--- src/rtl/musb_memwb_skid_register.sv ---
`default_nettype none
// ============================================================================
// Module      : musb_memwb_skid_register
// Description : MEM->WB pipeline register with a one-entry skid buffer.
//               Two storage slots (head + skid) give full throughput with a
//               ready signal that is decoded purely from registered state.
// Revision    : 1.0 - initial release
// ============================================================================
module musb_memwb_skid_register #(
    parameter int DATA_WIDTH       = 32,
    parameter int ADDR_WIDTH       = 5,
    parameter int ZERO_REG_WE_KILL = 1
) (
    input  logic                  clk,
    input  logic                  rst,
    input  logic                  mem_valid,
    output logic                  mem_ready,
    input  logic                  mem_flush,
    input  logic                  wb_flush,
    input  logic [DATA_WIDTH-1:0] mem_read_data,
    input  logic [DATA_WIDTH-1:0] mem_alu_data,
    input  logic [ADDR_WIDTH-1:0] mem_gpr_wa,
    input  logic                  mem_mem_to_gpr_select,
    input  logic                  mem_gpr_we,
    output logic                  wb_valid,
    input  logic                  wb_ready,
    output logic [DATA_WIDTH-1:0] wb_read_data,
    output logic [DATA_WIDTH-1:0] wb_alu_data,
    output logic [ADDR_WIDTH-1:0] wb_gpr_wa,
    output logic                  wb_mem_to_gpr_select,
    output logic                  wb_gpr_we,
    output logic [DATA_WIDTH-1:0] wb_gpr_wd
);

    // Occupancy states: EMPTY (no entry), HALF (head only), FULL (head+skid)
    localparam logic [1:0] c_ST_EMPTY = 2'd0;
    localparam logic [1:0] c_ST_HALF  = 2'd1;
    localparam logic [1:0] c_ST_FULL  = 2'd2;

    logic [1:0]            r_state;

    logic [DATA_WIDTH-1:0] r_head_read_data;
    logic [DATA_WIDTH-1:0] r_head_alu_data;
    logic [ADDR_WIDTH-1:0] r_head_wa;
    logic                  r_head_sel;
    logic                  r_head_we;

    logic [DATA_WIDTH-1:0] r_skid_read_data;
    logic [DATA_WIDTH-1:0] r_skid_alu_data;
    logic [ADDR_WIDTH-1:0] r_skid_wa;
    logic                  r_skid_sel;
    logic                  r_skid_we;

    logic                  w_mem_we;
    logic                  w_accept;
    logic                  w_consume;

    // The write enable is cleaned on entry so the stored value is final.
    generate
        if (ZERO_REG_WE_KILL != 0) begin : g_zero_kill
            assign w_mem_we = mem_gpr_we & (mem_gpr_wa != '0);
        end else begin : g_no_kill
            assign w_mem_we = mem_gpr_we;
        end
    endgenerate

    // Ready and valid decode from registered state only.
    assign mem_ready = (r_state != c_ST_FULL);
    assign wb_valid  = (r_state != c_ST_EMPTY);

    assign w_accept  = mem_valid & mem_ready & ~mem_flush;
    assign w_consume = wb_valid & wb_ready;

    // Occupancy FSM and head/skid storage; flush empties without touching data.
    always_ff @(posedge clk) begin
        if (rst) begin
            r_state          <= c_ST_EMPTY;
            r_head_read_data <= '0;
            r_head_alu_data  <= '0;
            r_head_wa        <= '0;
            r_head_sel       <= 1'b0;
            r_head_we        <= 1'b0;
            r_skid_read_data <= '0;
            r_skid_alu_data  <= '0;
            r_skid_wa        <= '0;
            r_skid_sel       <= 1'b0;
            r_skid_we        <= 1'b0;
        end else if (wb_flush) begin
            r_state <= c_ST_EMPTY;
        end else begin
            case (r_state)
                c_ST_EMPTY: begin
                    if (w_accept) begin
                        r_head_read_data <= mem_read_data;
                        r_head_alu_data  <= mem_alu_data;
                        r_head_wa        <= mem_gpr_wa;
                        r_head_sel       <= mem_mem_to_gpr_select;
                        r_head_we        <= w_mem_we;
                        r_state          <= c_ST_HALF;
                    end
                end
                c_ST_HALF: begin
                    if (w_accept && w_consume) begin
                        r_head_read_data <= mem_read_data;
                        r_head_alu_data  <= mem_alu_data;
                        r_head_wa        <= mem_gpr_wa;
                        r_head_sel       <= mem_mem_to_gpr_select;
                        r_head_we        <= w_mem_we;
                    end else if (w_accept) begin
                        r_skid_read_data <= mem_read_data;
                        r_skid_alu_data  <= mem_alu_data;
                        r_skid_wa        <= mem_gpr_wa;
                        r_skid_sel       <= mem_mem_to_gpr_select;
                        r_skid_we        <= w_mem_we;
                        r_state          <= c_ST_FULL;
                    end else if (w_consume) begin
                        r_state          <= c_ST_EMPTY;
                    end
                end
                c_ST_FULL: begin
                    if (w_consume) begin
                        r_head_read_data <= r_skid_read_data;
                        r_head_alu_data  <= r_skid_alu_data;
                        r_head_wa        <= r_skid_wa;
                        r_head_sel       <= r_skid_sel;
                        r_head_we        <= r_skid_we;
                        r_state          <= c_ST_HALF;
                    end
                end
                default: begin
                    r_state <= c_ST_EMPTY;
                end
            endcase
        end
    end

    assign wb_read_data         = r_head_read_data;
    assign wb_alu_data          = r_head_alu_data;
    assign wb_gpr_wa            = r_head_wa;
    assign wb_mem_to_gpr_select = r_head_sel;
    assign wb_gpr_we            = wb_valid & r_head_we;
    assign wb_gpr_wd            = r_head_sel ? r_head_read_data : r_head_alu_data;

endmodule
`default_nettype wire

--- config.mk ---
export PLATFORM = asap7
export DESIGN_NAME = musb_memwb_skid_register
export DESIGN_NICKNAME = d
export VERILOG_FILES = /design/src/rtl/musb_memwb_skid_register.sv
export SDC_FILE = /design/constraint.sdc
export NUM_CORES = 1
export LEC_CHECK = 0
export BUFFER_PORTS_ARGS = -buffer_cell BUFx2_ASAP7_75t_R
export CORE_MARGIN = 3
export CORE_UTILIZATION = 50
export CORNER = TC
export CTS_CLUSTER_DIAMETER = 30
export DETAILED_ROUTE_END_ITERATION = 8
export PLACE_DENSITY_LB_ADDON = 0.3
export RECOVER_POWER = 100
export SLEW_MARGIN = 20
export SYNTH_ARGS = -nofsm -noshare
export SYNTH_HDL_FRONTEND = slang
export SYNTH_SLANG_ARGS = --single-unit
--- constraint.sdc ---
# times in ps, capacitances in fF
create_clock -name clk -period 300 [get_ports clk]
set_input_delay 30 -clock clk [delete_from_list [all_inputs] [get_ports clk]]
set_output_delay 30 -clock clk [all_outputs]
set_load 5 [all_outputs]
**After elaboration in Yosys (flattened, before gate mapping)**

Index checks and enable logic that the tools add are counted.

- Bits in registers: 144
- Output and inout port bits: 105
- Input port bits: 77
- Word-level logic and storage cells: 63

- Eq/ne operators: 8
- Muxes and demuxes: 27
- Reductions and logical operators: 9
- Bitwise operators: 8

Operators by type and width:

| operator | count |
|---|---|
| 32-bit two-way mux | 7 |
| 32-bit one-hot mux with 3 select lines | 2 |
| 5-bit two-way mux | 3 |
| 5-bit one-hot mux with 3 select lines | 1 |
| 2-bit two-way mux | 5 |
| 2-bit != test (second input constant) | 5 |
| 4-bit AND reduction | 2 |
| 1-bit two-way mux | 6 |
| 1-bit one-hot mux with 3 select lines | 2 |
| 2-bit one-hot mux with 3 select lines | 1 |
| 1-bit AND | 5 |
| 5-bit AND reduction | 1 |
| 5-bit nonzero test | 1 |
| 3-bit != test (second input constant) | 1 |
| 1-bit NOT | 3 |
| 3-bit nonzero test | 1 |
| 2-bit by 1-bit == test with 1-bit output (second input constant) | 1 |
| 2-bit == test (second input constant) | 1 |
| 2-bit logical NOT | 1 |
| 2-bit nonzero test | 1 |
| 2-bit OR reduction | 1 |
| 1-bit logical AND | 1 |

**Longest topological paths before layout**

Gate-level depths: netlist (run 1).

- Word-level depth: 6
- Gate-level depth with buffers: 8
- Depth with buffers taken out: 4

**Worst setup path before layout (run 1)**

No wires, ideal clock.

- Kind: register to register
- Start: reg r_state[0]
- End: reg r_skid_read_data[22]
- Setup slack: 34.3 ps
- Cell stages (with the launch flop): 9
- Required time: 279.9 ps
- Arrival time: 245.6 ps
- Path buffers: 4
- Cells stage by stage: DFFHQNx1 > BUFx6f > OR2x2 > OR5x1 > BUFx3 > BUFx6f > BUFx12f > NAND2x1 > OA211x2

- Word-level cells in the longest chain between the ends: 6
- Elaborated cells between the ends (all ways): 9

Ends and longest elaborated chain:

| item | RTL line | source |
|---|---|---|
| start: declaration | 40 | `logic [1:0] r_state;` |
| start signal: assignment | 77 | `r_state <= c_ST_EMPTY;` |
| start signal: assignment | 89 | `r_state <= c_ST_EMPTY;` |
| start signal: assignment | 99 | `r_state <= c_ST_HALF;` |
| 2-bit != test | 68 | `assign mem_ready = (r_state != c_ST_FULL);` |
| 1-bit AND (2 in a row) | 71 | `assign w_accept = mem_valid & mem_ready & ~mem_flush;` |
| 1-bit logical AND | 103 | `if (w_accept && w_consume) begin` |
| 1-bit NOT (no source line) | - |  |
| 4-bit AND reduction (no source line) * | - |  |
| end signal: assignment | 110 | `r_skid_read_data <= mem_read_data;` |
| end: declaration | 48 | `logic [DATA_WIDTH-1:0] r_skid_read_data;` |

Every way passes the cells marked *; elsewhere a longest branch is shown, timed or not.
A chain may end at the register's enable or synchronous reset.

**Final worst setup path (run 1)**

- Start: reg r_state[0]
- End: reg r_head_read_data[25] (netlist: wb_read_data[25])

- Word-level cells in the longest chain between the ends: 6
- Elaborated cells between the ends (all ways): 15

Ends and longest elaborated chain:

| item | RTL line | source |
|---|---|---|
| 2-bit != test | 68 |  |
| 1-bit AND (2 in a row) | 71 |  |
| 1-bit logical AND | 103 |  |
| 2-bit != test (no source line) | - |  |
| 5-bit AND reduction (no source line) | - |  |
| end signal: assignment | 94 | `r_head_read_data <= mem_read_data;` |
| end signal: assignment | 104 | `r_head_read_data <= mem_read_data;` |
| end signal: assignment | 122 | `r_head_read_data <= r_skid_read_data;` |
| end: declaration | 42 | `logic [DATA_WIDTH-1:0] r_head_read_data;` |

Several ways; a longest one is shown, not always the timed one.

==> out/metrics.csv, run 1 <==
stage;metric;value;unit
layout;commonest non-fill, non-tap cell in the layout;BUFx2;
placement;Placed Area;126.2;sq um
layout;Layout area overhead;33.58;%
global_route;first-pass GRT wire length;4.673;mm
floorplan;# rows;54;
setup_path;Critical Path AT;387;ps
clock_network;number of H-tree levels;4;
route;# DRC;0;
sta;Worst Slack Setup Final;-15.64;ps
layout;most frequent cells in the layout;BUFx2, INVx1, AND3x1, DFFHQNx1, OA21x2;
global_route;Global Route Usage Sum;0.08256;
power;Int Power;1.028;mW
power;Leak Pwr;165.5;nW
setup_path;CP required;371;ps
clock_network;clk slew on worst S/H paths;17;ps
global_route;GRT Residual Overflow;0;
yosys;area leader, netlist;DFFHQNx1;
power;switching part of the total;0.2694;
hold_path;worst min path class;primary input to flop;
yosys;ranking of synthesized cells by area;DFFHQNx1, AOI221x1, AND3x1;
power;Total Power;1.407;mW
placement;Final GP Congestion;0.5469;
power;Seq pwr share;0.423;
route;Routed WL;3.259;mm
run_status;status;finished, violations left;
global_route;largest net degree at the start of global routing;73;
sta;endpoints failing hold;0;
route;First-pass DRT Iterations;4;
route;M4 WL;442;um
layout;Final #Nets;1278;
sta;setup violators final;76;
sta;Period minus WS final;315.6;ps
yosys;Post-Syn Instances;898;
route;Avg WL per Cell;2.465;um
floorplan;Die Ht;21.06;um
run_status;failing checks;setup timing;
power;Gate power share;0.160;
clock_network;CTS buffer count;17;
route;Initial DRC Count;249;
clock_network;CTS tree;built;
sta;Slew headroom;0.4859;
route;M2 wire length;1.135;mm
yosys;Mapped Avg Cell Area;0.1262;sq um
placement;dpl hpwl;2.150;mm
layout;share of cells above drive strength 1;0.5181;
yosys;Syn Nets;975;
yosys;top cell type's share of synthesized area;0.3705;
sta;Max Clock Freq;3168;MHz
setup_path;Critical Path Sink Type;flop;
yosys;synthesized flop and latch total;144;
layout;final instance area;151.4;sq um
power;worst vdd ir;3823;uV
layout;ant diodes;0;
floorplan;CORE AREA;218.9;sq um
power;power density cells;9297;mW/mm^2
yosys;Seq/Total Area, Yosys;0.3705;
clock_network;CTS Sinks;144;
sta;RSZ-0062 raised after global routing;true;
floorplan;initial core utilization;0.5178;
yosys;Post-Syn Area;113.3;sq um
route;antenna viol nets, final;0;
sta;Fin Clk Skew;9.325;ps
floorplan;I/O pin cnt;182;
clock_network;maximum root-to-sink buffer count;2;
power;switching power of the nets;0.3792;mW
route;Vias;9738;
setup_path;CP Class;flop to flop;
sta;fin. max-slew vios;0;
job;max-cap viol count;0;
power;clock network power share;0.417;
clock_network;Skew-Pair Late Insertion Delay;89;ps
clock_network;root buffer cell;BUFx4;
route;M3 WL;1.469;mm
setup_path;crit start category;flop;
floorplan;die area;443.3;sq um
route;routed vias/inst;7.366;
yosys;Cell variety after synth;25;
sta;Least-Margin Pin Slew;164.5;ps
global_route;vias in the first global route;8541;
placement;IO buf count;181;
sta;final period utilization;1.052;
floorplan;Die Wd;21.06;um
yosys;Ys Warns;1;
setup_path;Max FO, Critical Path;70;
-- sequential cells by signal, summed over array words and instances (netlist names) --
signal	flops
wb_gpr_wa	5
r_skid_wa	5
r_head_we	1
r_skid_read_data	32
r_state	2
r_skid_sel	1
r_skid_we	1
wb_alu_data	32
wb_mem_to_gpr_select	1
r_skid_alu_data	32
wb_read_data	32
-- worst max-delay path, stage by stage, from the launching register on --
cell and delay, ps:
DFFHQNx2 67, BUFx6f 24, INVx1 14, OR4x1 63, BUFx24 46, AOI221x1 34
OA21x2 29
-- metrics by stage --
stage               setup TNS [ps]  setup slack, ps  instances  hold WS [ps]  utilization
floorplan                        0            34.26        898         25.69            -
global placement                 0            16.29       1124         53.50       0.5765
detailed placement               0            14.04       1124         53.57       0.5765
CTS                         -19.58           -4.118       1309         4.106       0.6586
global route                -931.9           -23.32       1322         1.514       0.6916
finish                      -362.3           -15.64       1322         4.484       0.6916
-- layout make-up --
type,count,area [sq um]
tap,108,3.149
timing repair buffer,378,34.70
clock buffer,21,4.476
clock inverter,11,1.502
multi-input combinational,512,59.02
fill,1052,67.49
sequential,144,42.02
inverter,148,6.517
-- what timing repair did --
action | in CTS | in global routing
hold endpoints to repair | 144 | 0
pin swaps | 0 | 28
setup buffers | 1 | 6
setup endpoints to repair | 33 | 108
gates cloned | 2 | 7
hold buffers | 150 | 0
resized for setup | 19 | 144
-- cell families after synthesis --
family / count (synthesis) / share of synthesized area
compound gates: 251 / 0.2995
simple gates: 261 / 0.2031
flops: 144 / 0.3705
buf+inv: 242 / 0.1268
-- power groups by stage --
stage | clock [mW] | sequential (mW) | combinational [mW]
after global routing | 0.607 | 0.594 | 0.235
after detailed placement | 0 | 0.613 | 0.172
final | 0.587 | 0.595 | 0.226
after floorplan | 0 | 0.611 | 0.121
after CTS | 0.588 | 0.594 | 0.208
after global placement | 0 | 0.612 | 0.171
-- synth_stat cells, drive strengths merged --
cell type    n
OA211       71
BUF         94
OR4          2
INV        148
AND3       143
AOI21        1
OR3          1
DFFHQN     144
AOI221      70
OA21       105
AND4         1
AND2         1
OR5          3
AO22         1
OR2          1
AO32         1
OAI21        1
NOR2         3
NAND2      106
AOI211       1
-- path summary, 6_finish.rpt --
check | to | slack, ps | from | cells after the start
worst max register to register | wb_read_data[25] | -16 | r_state[0] | 6
worst min register to register | wb_gpr_wa[2] | 81 | wb_gpr_wa[2] | 3
worst max-delay path | wb_read_data[25] | -16 | r_state[0] | 6
worst min-delay path | r_state[1] | 4 | wb_ready | 5
-- layer usage --
metal / part of all wire / vias up / global-route usage
M3: 0.45 / 706 / 0.1518
M7: 0 / - / 0
M4: 0.14 / 146 / 0.03958
M5: 0.065 / 4 / 0.03319
M2: 0.35 / 5188 / 0.1804
M1: - / 3694 / -
M6: 0 / 0 / 0
Note: power is estimated with default switching activity, not from simulation.
==> inputs of run 2 (changes only) <==
--- a/config.mk
+++ b/config.mk
@@ -8,3 +8,3 @@
 export BUFFER_PORTS_ARGS = -buffer_cell BUFx2_ASAP7_75t_R
-export CORE_MARGIN = 3
+export CORE_MARGIN = 2.5
 export CORE_UTILIZATION = 50
--- a/constraint.sdc
+++ b/constraint.sdc
@@ -4,2 +4,2 @@
 set_output_delay 30 -clock clk [all_outputs]
-set_load 5 [all_outputs]
+set_load 10 [all_outputs]
==> run 2 against run 1 <==
  * The flow still finishes with violations (setup timing)
  * Sequential share of layout area increased by 0.21 points
  * Clock power fell by 1%
  * Non-clock buffer count increased by 8
  * Routed wire length down 2.0%
  * Global-route usage up 0.46 points
  * Power rose by 2.2%
  * Fmax increased by 1.6%
  * Critical path depth is 1 lower
  * Final cell count grew 0.76%
  * Final area shrank 0.75%
  * Via count fell by 0.38%
  * Largest power group unchanged
==> out/metrics.csv, run 2 (same netlist as run 1, synthesis figures left out) <==
stage;metric;value;unit;change
sta;Slew headroom;0.4790;;was 0.4859
run_status;status;finished, violations left;;unchanged
sta;endpoints failing hold;0;;unchanged
floorplan;# rows;55;;was 54
sta;Least-Margin Pin Slew;166.7;ps;was 164.5 ps
setup_path;crit start category;flop;;unchanged
route;M4 WL;362;um;was 442 um
clock_network;root buffer cell;BUFx4;;unchanged
sta;Fin Clk Skew;5.395;ps;was 9.325 ps
layout;commonest non-fill, non-tap cell in the layout;BUFx2;;unchanged
sta;RSZ-0062 raised after global routing;true;;unchanged
route;Routed WL;3.195;mm;was 3.259 mm
sta;setup violators final;14;;was 76
global_route;GRT Residual Overflow;0;;unchanged
layout;Layout area overhead;32.57;%;was 33.58%
setup_path;Critical Path Sink Type;flop;;unchanged
route;Vias;9701;;was 9738
placement;dpl hpwl;2.057;mm;was 2.150 mm
power;power density cells;9569;mW/mm^2;was 9297 mW/mm^2
sta;Max Clock Freq;3220;MHz;was 3168 MHz
layout;final core occ;0.6740;;was 0.6916
clock_network;CTS Sinks;144;;unchanged
setup_path;Critical Path AT;380;ps;was 387 ps
floorplan;CORE AREA;222.9;sq um;was 218.9 sq um
placement;Placed Area;126.6;sq um;was 126.2 sq um
floorplan;initial core utilization;0.5084;;was 0.5178
global_route;Global Route Usage Sum;0.08712;;was 0.08256
clock_network;CTS tree;built;;unchanged
layout;final instance area;150.2;sq um;was 151.4 sq um
setup_path;CP required;369;ps;was 371 ps
global_route;vias in the first global route;8308;;was 8541
sta;Worst Slack Setup Final;-10.54;ps;was -15.64 ps
route;# DRC;0;;unchanged
clock_network;maximum root-to-sink buffer count;2;;unchanged
layout;most frequent cells in the layout;BUFx2, INVx1, AND3x1, DFFHQNx1;;was BUFx2, INVx1, AND3x1, DFFHQNx1, OA21x2
route;First-pass DRT Iterations;4;;unchanged
hold_path;worst min path class;primary input to flop;;unchanged
global_route;largest net degree at the start of global routing;81;;was 73
job;max-cap viol count;0;;unchanged
setup_path;Max FO, Critical Path;56;;was 70
run_status;failing checks;setup timing;;unchanged
layout;ant diodes;0;;unchanged
floorplan;Die Ht;20.06;um;was 21.06 um
clock_network;CTS buffer count;17;;unchanged
route;antenna viol nets, final;0;;unchanged
route;M3 WL;1.513;mm;was 1.469 mm
power;worst vdd ir;3630;uV;was 3823 uV
layout;share of cells above drive strength 1;0.4926;;was 0.5181
floorplan;I/O pin cnt;182;;unchanged
placement;IO buf count;181;;unchanged
route;Avg WL per Cell;2.399;um;was 2.465 um
floorplan;die area;402.2;sq um;was 443.3 sq um
sta;Period minus WS final;310.5;ps;was 315.6 ps
clock_network;Skew-Pair Late Insertion Delay;84;ps;was 89 ps
setup_path;CP Class;flop to flop;;unchanged
floorplan;Die Wd;20.06;um;was 21.06 um
sta;setup TNS;-90.84;ps;was -362.3 ps
layout;Final #Nets;1286;;was 1278
global_route;first-pass GRT wire length;4.585;mm;was 4.673 mm
power;Leak Pwr;165.5;nW;about the same
sta;final period utilization;1.035;;was 1.052
route;Initial DRC Count;235;;was 249
sta;fin. max-slew vios;0;;unchanged
placement;Final GP Congestion;0.5406;;was 0.5469
route;routed vias/inst;7.283;;was 7.366
clock_network;clk slew on worst S/H paths;16;ps;was 17 ps
clock_network;number of H-tree levels;4;;unchanged
route;M2 wire length;1.175;mm;was 1.135 mm
-- run 2: worst max-delay path, stage by stage, from the launching register on --
cell and delay [ps]:
DFFHQNx2 78, OR2x2 31, OR5x1 57, BUFx12 38
NAND2x1 28, OA211x2 30
-- run 2: repair_timing --
| action | in CTS | in global routing |
|---|---|---|
| setup endpoints to repair | 32 | 71 |
| cloned | 0 | 10 |
| hold buffers | 148 | 1 |
| setup buffers | 2 | 9 |
| pin swaps | 0 | 3 |
| resized for setup | 83 | 59 |
| endpoints found under the hold margin | 144 | 1 |
-- run 2: stage by stage --
stage                     std cells  hold slack (ps)  setup slack, ps  power, mW
after global placement         1130            53.27            19.62     0.8199
after detailed placement       1130            53.19            15.63     0.8207
after global routing           1332           0.7027           -4.131      1.464
after CTS                      1312           0.3378           -5.246      1.429
final                          1332            5.106           -10.54      1.438
after floorplan                 898            25.69            34.26     0.7677
-- run 2: final timing paths --
path,from,slack [ps],depth (start not counted),to
setup / recovery,r_state[0],-11,5,r_skid_alu_data[1]
hold / removal,rst,5,4,r_skid_we
setup reg to reg,r_state[0],-11,5,r_skid_alu_data[1]
hold reg to reg,r_skid_we,72,2,r_skid_we
-- run 2: routing by layer --
layer | vias to the layer above | GRT usage | part of all wire
M2 | 5172 | 0.1971 | 0.37
M6 | 0 | 0 | 0
M3 | 673 | 0.1662 | 0.47
M5 | 0 | 0.02919 | 0.045
M4 | 146 | 0.03229 | 0.11
M7 | - | 0 | 0
M1 | 3710 | - | -
-- run 2: final cells by class --
| class | instances | area, sq um |
|---|---|---|
| Clock buffer | 23 | 4.666 |
| Clock inverter | 9 | 0.8311 |
| Fill cell | 1127 | 72.68 |
| Inverter | 148 | 6.517 |
| Multi-Input combinational cell | 512 | 56.98 |
| Sequential cell | 144 | 42.02 |
| Tap cell | 110 | 3.208 |
| Timing Repair Buffer | 386 | 36.03 |
-- run 2: report_power, final --
group	switching (mW)	leakage (nW)	internal (mW)
sequential	0.00694	31.8	0.587
combinational	0.151	126	0.111
clock	0.242	7.97	0.338
total	0.400	165	1.04
==> inputs of run 3 (changes only) <==
--- a/constraint.sdc
+++ b/constraint.sdc
@@ -4,2 +4,2 @@
 set_output_delay 30 -clock clk [all_outputs]
-set_load 10 [all_outputs]
+set_load 2 [all_outputs]
==> run 3 against run 2 <==
  * The run still ends with setup timing unresolved
  * Register-to-register slack lost 18 ps
  * Flip-flop and latch count stayed put
  * Setup slack got worse by 18 ps
  * Sequential share of layout area decreased by 0.051 points
  * Power increased by 3.6%
  * Non-clock buffer count unchanged
  * Sequential power about the same
  * Clock power rose by 21%
  * Fmax down 5.6%
  * Critical path type unchanged
  * Highest routed layer unchanged
==> out/metrics.csv, run 3 (same netlist as run 1, synthesis figures left out) <==
stage;metric;value;unit;change
run_status;status;finished, violations left;;unchanged
run_status;failing checks;setup timing;;unchanged
sta;Least-Margin Pin Slew;163.5;ps;was 166.7 ps
placement;dpl hpwl;1.979;mm;was 2.057 mm
placement;Place WS;14.63;ps;was 15.63 ps
layout;FILL cells;1095;;was 1127
route;First-pass DRT Iterations;4;;unchanged
route;Vias;9774;;was 9701
layout;most frequent cells in the layout;BUFx2, INVx1, AND3x1, DFFHQNx1, OA21x2;;was BUFx2, INVx1, AND3x1, DFFHQNx1
floorplan;Die Wd;20.06;um;unchanged
hold_path;worst min path class;primary input to flop;;unchanged
placement;Placed Cells;1123;;was 1130
route;Routed WL;3.213;mm;was 3.195 mm
global_route;largest net degree at the start of global routing;77;;was 81
layout;Final #Nets;1287;;was 1286
layout;Non-Filler Instances;1331;;was 1332
floorplan;I/O pin cnt;182;;unchanged
setup_path;Critical Path, Cell by Cell;BUFx6f > INVx1 > OR4x2 > BUFx24 > AOI221x1 > OA21x2;;was OR2x2 > OR5x1 > BUFx12 > NAND2x1 > OA211x2
layout;Layout area overhead;32.82;%;was 32.57%
global_route;first-pass GRT wire length;4.511;mm;was 4.585 mm
job;max-cap viol count;0;;unchanged
route;routed vias/inst;7.343;;was 7.283
layout;share of cells above drive strength 1;0.5053;;was 0.4926
clock_network;Skew-Pair Late Insertion Delay;85;ps;was 84 ps
setup_path;Critical Path AT;400;ps;was 380 ps
sta;Period minus WS final;329.0;ps;was 310.5 ps
setup_path;CP Class;flop to flop;;unchanged
power;worst vdd ir;4755;uV;was 3630 uV
sta;Max Clock Freq;3040;MHz;was 3220 MHz
clock_network;CTS buffer count;17;;unchanged
setup_path;Critical Path Sink Type;flop;;unchanged
setup_path;Max FO, Critical Path;70;;was 56
power;Leak Pwr;163.6;nW;was 165.5 nW
sta;Worst Slack Setup Final;-28.99;ps;was -10.54 ps
layout;register area;42.02;sq um;unchanged
power;Total Power;1.490;mW;was 1.438 mW
sta;Fin Clk Skew;5.515;ps;was 5.395 ps
clock_network;CTS tree;built;;unchanged
clock_network;clk slew on worst S/H paths;17;ps;was 16 ps
layout;ant diodes;0;;unchanged
placement;Final GP Congestion;0.5452;;was 0.5406
setup_path;delay of the slowest critical-path stage;66;ps;was 78 ps
layout;commonest non-fill, non-tap cell in the layout;BUFx2;;unchanged
route;Avg WL per Cell;2.414;um;was 2.399 um
power;power density cells;9898;mW/mm^2;was 9569 mW/mm^2
sta;RSZ-0062 raised after global routing;true;;unchanged
clock_network;number of H-tree levels;4;;unchanged
placement;Placed Area;126.3;sq um;was 126.6 sq um
floorplan;CORE AREA;222.9;sq um;unchanged
sta;Slew headroom;0.4889;;was 0.4790
sta;setup violators final;73;;was 14
placement;IO buf count;181;;unchanged
setup_path;slowest CP cell;DFFHQNx2;;unchanged
setup_path;CP required;371;ps;was 369 ps
sta;WHS;5.931;ps;was 5.106 ps
floorplan;initial core utilization;0.5084;;unchanged
clock_network;CTS Sinks;144;;unchanged
sta;fin. max-slew vios;0;;unchanged
sta;final period utilization;1.097;;was 1.035
sta;endpoints failing hold;0;;unchanged
global_route;vias in the first global route;8343;;was 8308
clock_network;maximum root-to-sink buffer count;2;;unchanged
global_route;GRT Residual Overflow;0;;unchanged
floorplan;Die Ht;20.06;um;unchanged
floorplan;die area;402.2;sq um;unchanged
clock_network;root buffer cell;BUFx4;;unchanged
route;Initial DRC Count;209;;was 235
floorplan;# rows;55;;unchanged
sta;setup TNS;-663.8;ps;was -90.84 ps
setup_path;crit start category;flop;;unchanged
layout;final instance area;150.5;sq um;was 150.2 sq um
layout;final core occ;0.6752;;was 0.6740
route;antenna viol nets, final;0;;unchanged
global_route;Global Route Usage Sum;0.08578;;was 0.08712
route;# DRC;0;;unchanged
layout;area of the multi-input gates;58.00;sq um;was 56.98 sq um
==> run 3: cell types whose count changed in the layout (fill, tap and decap cells not counted), moves of 3 or more <==
cell     previous run  this run
BUFx6f             48        16
BUFx24              4         9
INVx3               5         2
BUFx8               2         6
BUFx2             302       330
NAND2x2             1        16
NAND2x1           105        90
BUFx4f              5         2
BUFx3              13        17
BUFx12f             7         4
==> run 3: final timing paths <==
check,end,slack [ps],cells after the start,start
worst min-delay path,r_skid_we,6,4,mem_gpr_we
worst max register to register,wb_read_data[13],-29,6,r_state[0]
worst min register to register,r_skid_we,72,2,r_skid_we
worst max-delay path,wb_read_data[13],-29,6,r_state[0]
==> run 3: routing by layer <==
| layer | wire [um] | global-route usage | up-vias |
|---|---|---|---|
| M7 | 0 | 0 | - |
| M6 | 0 | 0 | 0 |
| M5 | 131 | 0.02488 | 0 |
| M4 | 411 | 0.03811 | 127 |
| M3 | 1501 | 0.1647 | 720 |
| M2 | 1169 | 0.1906 | 5213 |
| M1 | - | - | 3714 |
==> run 3: report_power, final <==
part | switching [mW] | leakage, nW | internal, mW
Combinational | 0.0930 | 121 | 0.0997
Sequential | 0.00680 | 31.8 | 0.587
Clock | 0.244 | 10.3 | 0.459
Total | 0.344 | 164 | 1.15
==> run 3: what timing repair did <==
action | in CTS | in global routing
cloned | 1 | 17
resized for setup | 11 | 42
hold buffers | 149 | 1
pin swaps | 1 | 14
setup endpoints to repair | 28 | 114
endpoints found under the hold margin | 144 | 1
setup buffers | 3 | 7
==> run 3: layout make-up <==
type | instances | area share
clock buffers | 25 | 0.04165
clock inverters | 5 | 0.003390
inverters | 148 | 0.04330
multi-input cells | 513 | 0.3853
flip-flops and latches | 144 | 0.2792
well taps | 110 | 0.02131
repair buffers | 386 | 0.2259
==> run 3: worst max-delay path: cells and delay by family (launching register included) <==
kind | cells | cell delay [ps]
compound gates | 2 | 67
flops | 1 | 66
buf+inv | 3 | 73
simple gates | 1 | 59
